File: config.mk
export PLATFORM = ihp-sg13g2
export DESIGN_NAME = zeroriscy_dsram_arb
export DESIGN_NICKNAME = d
export VERILOG_FILES = /design/src/rtl/zeroriscy_dsram_arb.sv
export SDC_FILE = /design/constraint.sdc
export NUM_CORES = 1
export LEC_CHECK = 0
export ABC_AREA = 0
export BUFFER_PORTS_ARGS = -buffer_cell sg13g2_buf_1
export CAP_MARGIN = 20
export CORE_AREA = 17 17 223 226
export CTS_CLUSTER_DIAMETER = 40
export CTS_CLUSTER_SIZE = 7
export DETAILED_ROUTE_END_ITERATION = 6
export DIE_AREA = 0 0 240 243
export PLACE_DENSITY = 0.6
export SETUP_SLACK_MARGIN = 0.05
export SYNTH_ARGS = -nofsm -noshare
export SYNTH_HDL_FRONTEND = slang
export SYNTH_SLANG_ARGS = --single-unit
File: constraint.sdc
create_clock -name clk -period 2.2 [get_ports clk]
set_input_delay 0.66 -clock clk [delete_from_list [all_inputs] [get_ports clk]]
set_output_delay 0.66 -clock clk [all_outputs]
set_load 0.05 [all_outputs]
File: src/rtl/zeroriscy_dsram_arb.sv
// zeroriscy_dsram_arb: one-access-per-cycle arbiter between a 32-bit core port and a 256-bit-row accelerator burst port.
// Define DSRAM_ARB_RR_EN for round-robin sharing under contention during bursts; otherwise the core has strict priority.
module zeroriscy_dsram_arb #(
    parameter int ROW_AW = 12,
    parameter int LEN_W  = 8
) (
    input  logic              clk,
    input  logic              reset,
    input  logic              p_req,
    input  logic              p_we,
    input  logic [3:0]        p_be,
    input  logic [31:0]       p_addr,
    input  logic [31:0]       p_wdata,
    output logic              p_gnt,
    output logic              p_rvalid,
    output logic [31:0]       p_rdata,
    input  logic              a_req,
    input  logic [ROW_AW-1:0] a_addr,
    input  logic [LEN_W-1:0]  a_len,
    output logic              a_gnt,
    output logic              a_rvalid,
    output logic [255:0]      a_rdata,
    output logic              a_done,
    output logic [ROW_AW-1:0] r_addr,
    output logic [7:0]        r_cs,
    output logic              r_we,
    output logic [3:0]        r_be,
    output logic [31:0]       r_din,
    input  logic [255:0]      r_dout
);
    typedef enum logic {IDLE, BURST} state_t;
    state_t state, state_nx;
    logic [ROW_AW-1:0] row;
    logic [LEN_W:0] beats;
    logic core, beat, p_rv, a_rv, a_last;
    logic [2:0] lane;
    logic unused_addr_bits;
    assign unused_addr_bits = ^{p_addr[31:ROW_AW+5], p_addr[1:0]};
`ifdef DSRAM_ARB_RR_EN
    logic acc_last;
`endif
    always_comb begin
        state_nx = state;
        core = 1'b0;
        beat = 1'b0;
        a_gnt = 1'b0;
        if (!reset) begin
            if (state == IDLE) begin
                core = p_req;
                a_gnt = a_req;
                state_nx = a_req ? BURST : IDLE;
            end else begin
`ifdef DSRAM_ARB_RR_EN
                beat = !p_req || !acc_last;
`else
                beat = !p_req;
`endif
                core = p_req && !beat;
                state_nx = (beat && beats == (LEN_W+1)'(1)) ? IDLE : BURST;
            end
        end
    end
    assign p_gnt = core;
    assign r_addr = core ? p_addr[ROW_AW+4:5] : beat ? row : '0;
    assign r_cs = core ? (8'h01 << p_addr[4:2]) : beat ? 8'hFF : 8'h00;
    assign r_we = core && p_we;
    assign r_be = core ? p_be : 4'h0;
    assign r_din = core ? p_wdata : 32'h0;
    always_ff @(posedge clk) begin
        if (reset) begin
            state <= IDLE;
            row <= '0;
            beats <= '0;
            p_rv <= 1'b0;
            a_rv <= 1'b0;
            a_last <= 1'b0;
            lane <= '0;
        end else begin
            state <= state_nx;
            p_rv <= core;
            a_rv <= beat;
            a_last <= beat && beats == (LEN_W+1)'(1);
            if (core) lane <= p_addr[4:2];
            if (a_gnt) begin
                row <= a_addr;
                beats <= (LEN_W+1)'(a_len) + (LEN_W+1)'(1);
            end else if (beat) begin
                row <= row + ROW_AW'(1);
                beats <= beats - (LEN_W+1)'(1);
            end
        end
    end
`ifdef DSRAM_ARB_RR_EN
    // Winner memory only moves on contended burst cycles; each new burst starts favouring the accelerator.
    always_ff @(posedge clk) begin
        if (reset || a_gnt) acc_last <= 1'b0;
        else if (state == BURST && p_req) acc_last <= beat;
    end
`endif
    // Gating with reset suppresses responses of beats still in flight when reset hits.
    assign p_rvalid = p_rv && !reset;
    assign p_rdata = p_rvalid ? r_dout[{lane, 5'd0} +: 32] : 32'h0;
    assign a_rvalid = a_rv && !reset;
    assign a_rdata = a_rvalid ? r_dout : 256'h0;
    assign a_done = a_rvalid && a_last;
endmodule

## Word-level counts from Yosys, hierarchy flattened

Index checks and enable logic that the tools add are counted.

| word-level totals | value |
|---|---|
| word-level logic and storage cells | 42 |
| bits in registers | 28 |
| input bits | 349 |

| operators by class | value |
|---|---|
| mux-type cells | 20 |
| shifts and indexed selects | 2 |
| reductions and logical operators | 9 |
| equal/unequal tests | 1 |
| $add $sub $neg | 3 |

Operators with widths:

| cell | number |
|---|---|
| two-way mux 256 bit | 1 |
| variable part select 256 x 9 -> 32 bit | 1 |
| two-way mux 32 bit | 2 |
| two-way mux 12 bit | 4 |
| two-way mux 9 bit | 2 |
| two-way mux 8 bit | 2 |
| adder 12 x 1 -> 12 bit (second input constant) | 1 |
| adder 8 x 1 -> 9 bit (second input constant) | 1 |
| equality test 9 x 1 -> 1 bit (second input constant) | 1 |
| subtractor 9 x 1 -> 9 bit (second input constant) | 1 |
| two-way mux 1 bit | 8 |
| left shift 1 x 3 -> 8 bit (first input constant) | 1 |
| logical AND 1 bit | 6 |
| two-way mux 4 bit | 1 |
| zero test 1 bit | 2 |
| nonzero test 2 bit | 1 |

## Logic depth before layout (Yosys ltp)

Gate-level depths: netlist of run 1.

| depth | value |
|---|---|
| word-level depth | 5 |
| gate-level depth with buffers | 8 |

## Worst setup path before layout of run 1

OpenSTA, ideal clock, no wires.

| timing path | value |
|---|---|
| path kind | input port to output port |
| start point | input port reset |
| end point | output port r_cs[3] |
| path slack | -0.041 ns |
| stages | 6 |
| arrival | 1.581 ns |
| required time | 1.540 ns |
| path through | buf_2 -> nor2b_1 -> buf_1 -> buf_2 -> nand2b_1 -> o21ai_1 |

| between the ends | value |
|---|---|
| word-level cells in the longest chain between the ends | 3 |
| elaborated cells between the ends (all ways) | 4 |
| classes of those cells | mux (4) |

RTL lines:

| element | RTL line | text |
|---|---|---|
| start: declaration | 8 | `input logic reset,` |
| two-way mux 1 bit | 47 | `if (!reset) begin` |
| two-way mux 8 bit | 65 | `assign r_cs = core ? (8'h01 << p_addr[4:2]) : beat ? 8'hFF : 8'h00;` |
| two-way mux 8 bit (*) | 65 |  |
| end: declaration | 25 | `output logic [7:0] r_cs,` |

Every way passes the cells marked *; elsewhere a longest branch is shown, timed or not.

## Worst setup path in the final report of run 1

| timing path | value |
|---|---|
| start point | input port reset |
| end point | output port a_rdata[199] |

| between the ends | value |
|---|---|
| word-level cells in the longest chain between the ends | 3 |

RTL lines:

| element | RTL line | text |
|---|---|---|
| zero test 1 bit | 103 | `assign a_rvalid = a_rv && !reset;` |
| logical AND 1 bit | 103 |  |
| two-way mux 256 bit | 104 | `assign a_rdata = a_rvalid ? r_dout : 256'h0;` |
| end: declaration | 22 | `output logic [255:0] a_rdata,` |

No other way between the ends.

==> metrics.yaml, run 1 <==
yosysSeqAreaShare_pct: 13.9
drv_fanout: 0
worst_pin_slew_ns: 0.312
grt_pass1_wl_um: 79800
fin_crit_ns: 2.10
fmax_mhz: 476
drc: 0
ys_types: 36
crit_fanout: 8
syn_inst: 758
port_buffers: 681
placed_cells: 1518
power_density_nw_per_um2: 104
dpl_cell_area_um2: 21400
cts_sinks: 28
final_util_pct: 51.5
postRouteAntennaNets: 0
area_growth_pct: 119
clockBufferDepth: 2
final_cells: 1527
metal4_usage_pct: 0.888
avgViaCountPerCell: 5.63
ir_drop_mv: 1.67
min_path_type: "reg -> reg"
holdWs_ns: 0.348
netlist.area_leader.share_pct: 27.5
setup_viol: 0
ys_warn_count: 1
core_um2: 41900
rsz0062_at_grt: "true"
cellLeakagePower_nw: 1570
antenna_found_initial: 0
fin_area_um2: 21600
dp_hpwl_um: 54300
fin_worst_skew_ns: 0.00581
drive_gt1_share_pct: 27.7
cts_tree: "built"
start_kind: "primary input"
power_mw: 2.24
syn_area_um2: 9860
tap_cells: 0
avgSynthCellArea_um2: 13.0
dr.first_iter.drc_count: 551
multi_input_area_um2: 7740
die_h_um: 243
drv_cap: 0
layout_worst_path_cycle_share_pct: 95.5
io_pins: 699
seq_area_um2: 1370
dr.pass1.iters: 4
num_vias: 8601
n_fill_cell: 2408
die_w_um: 240
numCtsBuffers: 5
die_area_um2: 58300
grt_busiest_layer: "Metal2"
overflow: 0
path_clk_slew_ns: 0.03
synth_largest_area_cell: "and2_1"
wirelength_um: 58500
final_max_slew_viol_count: 0
path_class: "in -> out"
netlist_top_cells_area: "and2_1 (28%), mux4_1 (25%), dfrbpq_1 (14%)"
end_kind: "primary output"
track_usage_pct: 12.7
ys.flop_type: "dfrbpq_1"
ys_seq_elements: 28
slew_headroom_pct: 87.5
h-tree-depth: 2
arrival_ns: 1.44
start_util_pct: 23.5
synth.most_common_cell: "and2_1"
grt_pass1_vias: 8649
rows: 54
outcome: "complete, no violations"
diodes: 0
gp_congestion: 0.615
hold_viol: 0
wire_per_inst_um: 38.3
cts-root-buf: "buf_8"
gr-usage-metal2_pct: 30.8
nNetsFinal: 1878
gr-usage-metal3_pct: 20.3
cts_hold_buf: 0
grt_max_degree: 9
synth_commonest_cells: "and2_1 (299), mux4_1 (64), buf_1 (60)"
clk_latency_ns: 0.15
critical_path_required_ns: 1.54
-- area by class of cell --
cell class              instances  share of cell area, %
inverters                      23                  0.596
clock buffers                   5                  0.546
repair buffers                814                   55.8
flip-flops and latches         28                   6.35
tie cells                      28                  0.940
multi-input cells             629                   35.8
-- report_power, final --
part	total, mW	switching [mW]	internal (mW)
logic	1.21	0.612	0.595
clock network	0.286	0.117	0.168
registers	0.749	0.0227	0.727
total	2.24	0.751	1.49
-- worst paths after layout --
check                            start           end  slack [ns]  cells past startpoint
worst max register to register   state      beats[6]        0.95                      6
worst max-delay path             reset  a_rdata[199]         0.1                      8
worst min register to register  row[4]        row[4]        0.35                      2
worst min-delay path            row[4]        row[4]        0.35                      2
-- cell families (layout without fill, tap and decap cells) --
group | count (synthesis) | count (layout) | synth area share [%]
simple gates | 451 | 451 | 41.4
compound gates | 101 | 101 | 10.2
buf+inv | 100 | 842 | 7.69
mux | 67 | 67 | 25.3
flops | 28 | 28 | 13.9
xor+xnor | 10 | 10 | 1.47
other cells | 1 | 28 | 0.0736
-- placed cells by master (no fill, tap or decap), types with 4 or more instances in the layout --
cell type,n
nand3_1,6
nor3_1,14
inv_1,21
mux4_1,64
a21o_1,4
nand3b_1,4
nand2_1,44
a21oi_1,49
dfrbpq_1,28
tiehi,28
and2_1,298
o21ai_1,24
nor2_1,12
nor4_1,8
nand2b_1,45
xor2_1,5
buf_8,373
xnor2_1,5
a221oi_1,4
buf_4,5
buf_2,31
a22oi_1,16
buf_1,409
-- flip-flops by register name, summed over array words and instances (netlist names) --
register,cells
a_last,1
a_rv,1
beats,9
lane,3
p_rv,1
row,12
state,1
-- critical path, stage by stage --
cell	delay [ns]
buf_4	0.07
nor2b_2	0.10
buf_8	0.12
buf_1	0.09
buf_8	0.09
buf_1	0.10
and2_1	0.12
buf_8	0.10
-- routing by layer --
layer / vias up / share of wire, % / wire length, µm
Metal1: 4187 / - / -
Metal2: 4150 / 51 / 29900
Metal3: 262 / 45 / 26300
Metal4: 2 / 3.9 / 2300
Metal5: - / 0.11 / 62
-- timing repair --
item,CTS,global route
pin swaps,2,2
resized for setup,9,7
endpoints found under the hold margin,0,0
setup buffers,0,4
endpoints found under the setup margin,195,43
-- per-stage QoR --
stage	TNS (ns)	setup slack, ns
6_report	0	0.0985
3_5_place_dp	-2.06	-0.126
4_1_cts	0	0.0469
3_3_place_gp	0	0.00390
5_1_grt	0	0.0405
2_1_floorplan	0	0.0577
(Power assumes the default switching activity.)
==> run 2, diff against run 1 <==
- RECOVER_POWER: unset -> 100
==> metrics.yaml, run 2 (synthesized netlist as in run 1, its figures left out) <==
outcome: "complete, no violations"  # unchanged
rows: 54  # unchanged
n_fill_cell: 2849  # was 2,408
io_pins: 699  # unchanged
arrival_ns: 1.47  # was 1.44 ns
path_clk_slew_ns: 0.03  # about the same
ir_drop_mv: 1.66  # was 1.67 mV
hold_viol: 0  # unchanged
die_area_um2: 58300  # unchanged
power_density_nw_per_um2: 120  # was 104 nW/µm²
dr.first_iter.drc_count: 513  # was 551
largest_reg_flops: 12  # unchanged
end_kind: "primary output"  # unchanged
critical_path_required_ns: 1.54  # about the same
port_buffers: 681  # unchanged
core_um2: 41900  # unchanged
cts_hold_buf: 0  # unchanged
h-tree-depth: 2  # unchanged
crit_fanout: 8  # unchanged
cts_tree: "built"  # unchanged
final_common_cell: "buf_1"  # unchanged
fmax_mhz: 469  # was 476 MHz
wl_metal2_um: 29700  # was 29,900 µm
dr.pass1.iters: 4  # unchanged
drive_gt1_share_pct: 22.7  # was 27.7%
diodes: 0  # unchanged
path_cells: "buf_4 -> nor2b_2 -> buf_8 -> buf_1 -> buf_8 -> buf_2 -> and2_1 -> buf_2"  # was buf_4 -> nor2b_2 -> buf_8 -> buf_1 -> buf_8 -> buf_1 -> and2_1 -> buf_8
regMostFlops: "row"  # unchanged
final_util_pct: 41.2  # was 51.5%
start_util_pct: 23.5  # unchanged
drc: 0  # unchanged
cts-root-buf: "buf_8"  # unchanged
cts_sinks: 28  # unchanged
start_kind: "primary input"  # unchanged
min_path_type: "reg -> reg"  # unchanged
wire_per_inst_um: 39.1  # was 38.3 µm
wirelength_um: 59700  # was 58,500 µm
tap_cells: 0  # unchanged
rsz0062_at_grt: "true"  # unchanged
avgViaCountPerCell: 5.79  # was 5.63
grt_max_degree: 9  # unchanged
clk_latency_ns: 0.14  # was 0.15 ns
grt_pass1_vias: 8649  # unchanged
die_h_um: 243  # unchanged
layout_worst_path_cycle_share_pct: 96.9  # was 95.5%
dp_hpwl_um: 54300  # unchanged
drv_cap: 0  # unchanged
final_max_slew_viol_count: 0  # unchanged
wl_metal3_um: 27400  # was 26,300 µm
power_mw: 2.08  # was 2.24 mW
worst_pin_slew_ns: 0.452  # was 0.312 ns
num_vias: 8847  # was 8,601
biggestRegsByFlops: "row: 12 flops, beats: 9 flops, lane: 3 flops"  # unchanged
setup_viol: 0  # unchanged
crit_path_top_delay_cell: "buf_2"  # was buf_8
cellLeakagePower_nw: 1640  # was 1570 nW
grt_pass1_wl_um: 79800  # unchanged
fin_worst_skew_ns: 0.00540  # was 0.00581 ns
wl_metal4_um: 2530  # was 2300 µm
max_stage_delay_ns: 0.15  # was 0.12 ns
layout_common_cells: "buf_1 (479), and2_1 (299), buf_2 (212), buf_8 (65), mux4_1 (64)"  # was buf_1 (409), buf_8 (373), and2_1 (298), mux4_1 (64), a21oi_1 (49)
die_w_um: 240  # unchanged
fin_crit_ns: 2.13  # was 2.10 ns
track_usage_pct: 12.7  # unchanged
nNetsFinal: 1878  # unchanged
area_growth_pct: 75.3  # was 119%
overflow: 0  # unchanged
postRouteAntennaNets: 0  # unchanged
antenna_found_initial: 0  # unchanged
path_class: "in -> out"  # unchanged
clockBufferDepth: 2  # unchanged
numCtsBuffers: 5  # unchanged
gp_congestion: 0.615  # unchanged
slew_headroom_pct: 82.0  # was 87.5%
drv_fanout: 0  # unchanged
-- run 2: cell count changes in the layout (fill, tap and decap cells not counted), moves of 2 or more --
cell / previous run / this run
buf_1: 409 / 479
buf_2: 31 / 212
buf_4: 5 / 62
buf_8: 373 / 65
inv_1: 21 / 23
inv_2: 2 / 0
nor4_1: 8 / 10
nor4_2: 2 / 0
-- run 2: per-stage QoR --
| stage | worst slack (ns) | hold slack (ns) | std cells | setup TNS [ns] | instance area, µm² |
|---|---|---|---|---|---|
| after floorplan | 0.0577 | 0.305 | 785 | 0 | 10100 |
| after global placement | 0.00390 | 0.341 | 1516 | 0 | 21400 |
| after detailed placement | -0.126 | 0.344 | 1518 | -2.06 | 21400 |
| after CTS | 0.0469 | 0.353 | 1523 | 0 | 21500 |
| after global routing | 0.0207 | 0.370 | 1527 | 0 | 17300 |
| final | 0.0687 | 0.338 | 1527 | 0 | 17300 |
-- run 2: path summary, 6_finish.rpt --
kind,end,cells after the start,from,slack (ns)
min reg2reg,lane[0],2,lane[0],0.34
max,a_rdata[9],8,reset,0.07
min,lane[0],2,lane[0],0.34
max reg2reg,row[7],4,row[1],0.85
-- run 2: cell type report --
type / instances / area (µm²) / area share [%]
inverter: 23 / 125 / 0.724
timing repair buffer: 814 / 7760 / 44.9
tie: 28 / 203 / 1.18
multi-input combinational: 629 / 7710 / 44.6
clock buffer: 5 / 118 / 0.682
sequential: 28 / 1370 / 7.93
-- run 2: critical path, delay by kind of cell --
family | cells | cell delay, ns
simple gates | 2 | 0.21
buf+inv | 6 | 0.61
-- run 2: per-layer routing --
layer | GRT usage (%) | vias up | part of all wire (%)
Metal5 | 0.0473 | - | 0.11
Metal4 | 0.888 | 4 | 4.2
Metal3 | 20.3 | 271 | 46
Metal2 | 30.8 | 4385 | 50
Metal1 | - | 4187 | -
-- run 2: where the power goes --
group	switching [mW]	internal (mW)	total (mW)
logic	0.591	0.453	1.04
clock network	0.116	0.168	0.285
registers	0.0225	0.727	0.749
total	0.729	1.35	2.08
-- run 2: what timing repair did --
item | 4_1_cts | 5_1_grt
pin swaps | 2 | 2
resized for setup | 9 | 7
setup endpoints to repair | 195 | 43
cloned | 0 | 0
setup buffers | 0 | 4
==> run 3, diff against run 2 <==
- ABC_AREA: 0 -> 1
- CORE_AREA: 17 17 223 226 -> 17 17 224 227
- DIE_AREA: 0 0 240 243 -> 0 0 241 244
- PLACE_DENSITY: 0.6 -> 0.61
- clock period: 2.2 -> 2.4 ns (I/O delays scaled with it)
==> metrics.yaml, run 3 <==
drive_gt1_share_pct: 25.8  # was 22.7%
slew_headroom_pct: 89.5  # was 82.0%
area_growth_pct: 113  # was 75.3%
dr.first_iter.drc_count: 863  # was 513
cts_sinks: 28  # unchanged
grt_max_degree: 9  # unchanged
synth.most_common_cell: "inv_1"  # was and2_1
avgSynthCellArea_um2: 8.96  # was 13.0 µm²
netlist.area_leader.share_pct: 13.0  # was 27.5%
drc: 0  # unchanged
final_cells: 1957  # was 1,527
cts_hold_buf: 0  # unchanged
drv_fanout: 0  # unchanged
rows: 55  # was 54
cellLeakagePower_nw: 1540  # was 1640 nW
ys.flop_type: "dfrbpq_1"  # unchanged
yosysSeqAreaShare_pct: 13.0  # was 13.9%
worst_pin_slew_ns: 0.262  # was 0.452 ns
seq_area_um2: 1370  # about the same
start_kind: "primary input"  # unchanged
synth_largest_area_cell: "dfrbpq_1"  # was and2_1
overflow: 0  # unchanged
r2r_setup_slack_ns: 0.82  # was 0.85 ns
biggestRegsByFlops: "row: 12 flops, beats: 9 flops, lane: 3 flops"  # unchanged
final_max_slew_viol_count: 0  # unchanged
gp_congestion: 0.605  # was 0.615
diodes: 0  # unchanged
die_h_um: 244  # was 243 µm
p_comb_share_pct: 55.4  # was 50.2%
nNetsFinal: 2308  # was 1,878
crit_buf_inv: 6  # unchanged
start_util_pct: 24.6  # was 23.5%
seqPwrFrac_pct: 32.1  # was 36.1%
largest_reg_flops: 12  # unchanged
grt_pass1_wl_um: 86400  # was 79,800 µm
avgViaCountPerCell: 5.45  # was 5.79
synth_commonest_cells: "inv_1 (195), nor2_1 (179), a21oi_1 (147)"  # was and2_1 (299), mux4_1 (64), buf_1 (60)
swShare_pct: 37.7  # was 35.1%
wirelength_um: 63400  # was 59,700 µm
clk_latency_ns: 0.14  # about the same
power_frac_clock_pct: 12.5  # was 13.7%
postRouteAntennaNets: 0  # unchanged
ys_warn_count: 1  # unchanged
layout_worst_path_cycle_share_pct: 96.2
drv_cap: 0  # unchanged
critical-path-top-delay-family: "buffers and inverters"  # unchanged
p_int_mw: 1.32  # was 1.35 mW
syn_inst: 1178  # was 758
power_density_nw_per_um2: 94.4  # was 120 nW/µm²
fin_worst_skew_ns: 0.00239  # was 0.00540 ns
outcome: "complete, no violations"  # unchanged
holdWs_ns: 0.325  # was 0.338 ns
final_util_pct: 52.4  # was 41.2%
min_path_type: "reg -> reg"  # unchanged
die_area_um2: 58800  # was 58,300 µm²
syn_area_um2: 10600  # was 9860 µm²
layout_common_cells: "buf_1 (452), buf_8 (353), inv_1 (195), a21oi_1 (139), nand2_1 (137)"  # was buf_1 (479), and2_1 (299), buf_2 (212), buf_8 (65), mux4_1 (64)
setup_viol: 0  # unchanged
arrival_ns: 1.59  # was 1.47 ns
track_usage_pct: 13.4  # was 12.7%
io_pins: 699  # unchanged
rsz0062_at_grt: "true"  # unchanged
ys_types: 28  # was 36
dp_hpwl_um: 58100  # was 54,300 µm
num_vias: 10700  # was 8,847
cts_setup_buffers: 0  # unchanged
regMostFlops: "row"  # unchanged
hold_viol: 0  # unchanged
critical_path_required_ns: 1.68  # was 1.54 ns
crit_fanout: 8  # unchanged
numCtsBuffers: 5  # unchanged
path_cells: "buf_1 -> inv_2 -> nand2_2 -> buf_8 -> buf_4 -> buf_1 -> nor2_1 -> buf_8"  # was buf_4 -> nor2b_2 -> buf_8 -> buf_1 -> buf_8 -> buf_2 -> and2_1 -> buf_2
tap_cells: 0  # unchanged
core_um2: 42900  # was 41,900 µm²
antenna_found_initial: 0  # unchanged
final_common_cell: "buf_1"  # unchanged
fmax_mhz: 433
ir_drop_mv: 1.35  # was 1.66 mV
port_buffers: 681  # unchanged
p_switching_mw: 0.800  # was 0.729 mW
path_clk_slew_ns: 0.03  # about the same
n_fill_cell: 2605  # was 2,849
fin_crit_ns: 2.31
placed_cells: 1952  # was 1,518
path_class: "in -> out"  # unchanged
netlist_top_cells_area: "dfrbpq_1 (13%), a21oi_1 (13%), nor2_1 (12%)"  # was and2_1 (28%), mux4_1 (25%), dfrbpq_1 (14%)
end_kind: "primary output"  # unchanged
grt_pass1_vias: 10400  # was 8,649
cts_tree: "built"  # unchanged
crit_path_top_delay_cell: "nor2_1"  # was buf_2
die_w_um: 241  # was 240 µm
tns_ns: 0  # unchanged
dr.pass1.iters: 4  # unchanged
cts-root-buf: "buf_8"  # unchanged
clockBufferDepth: 2  # unchanged
h-tree-depth: 2  # unchanged
ys_seq_elements: 28  # unchanged
max_stage_delay_ns: 0.14  # was 0.15 ns
multi_input_area_um2: 7700  # was 7710 µm²
wire_per_inst_um: 32.4  # was 39.1 µm
power_mw: 2.12  # was 2.08 mW
-- run 3: worst min-delay path, cell delays in order, from the launching register on --
cell and delay, ns:
dfrbpq_1 0.17, inv_2 0.05, a221oi_1 0.07
-- run 3: logic make-up after synthesis --
family	Yosys count	synth area share (%)
compound gates	328	29.4
xor+xnor	5	0.688
buf+inv	297	17.5
flops	28	13.0
other cells	1	0.0688
simple gates	519	39.4
-- run 3: final timing paths --
path / startpoint / end / cells after the start
setup / recovery: reset / a_rdata[151] / 8
hold / removal: row[2] / row[2] / 2
hold reg to reg: row[2] / row[2] / 2
setup reg to reg: state / beats[5] / 11
-- run 3: final cells by class --
class,instances,area share [%]
sequential,28,6.11
timing repair buffer,846,53.4
inverter,198,4.82
clock buffer,5,0.525
multi-input combinational,852,34.2
tie,28,0.904
-- run 3: stage by stage --
stage          setup WS (ns)  cell area, µm²
2_1_floorplan         0.0202           10800
3_3_place_gp         -0.0541           22000
3_5_place_dp         -0.0645           22000
4_1_cts               0.0535           22200
5_1_grt              -0.0119           22500
6_report              0.0921           22500
-- run 3: repair_timing --
item	4_1_cts	5_1_grt
setup endpoints to repair	211	155
pin swaps	0	3
cloned	0	0
gates resized for setup	10	101
-- run 3: power groups by stage --
stage	logic, mW	clock network (mW)	registers, mW
6_report	1.18	0.264	0.682
5_1_grt	1.26	0.285	0.684
4_1_cts	1.15	0.270	0.682
3_5_place_dp	1.15	0	0.687
3_3_place_gp	1.13	0	0.687
2_1_floorplan	0.582	0	0.679
-- run 3: per-layer routing --
metal / wire length (µm) / global-route usage, % / vias up
Metal2: 31500 / 32.3 / 5041
Metal5: 11 / 0 / -
Metal3: 29200 / 22.2 / 359
Metal4: 2700 / 0.332 / 2
Metal1: - / - / 5266
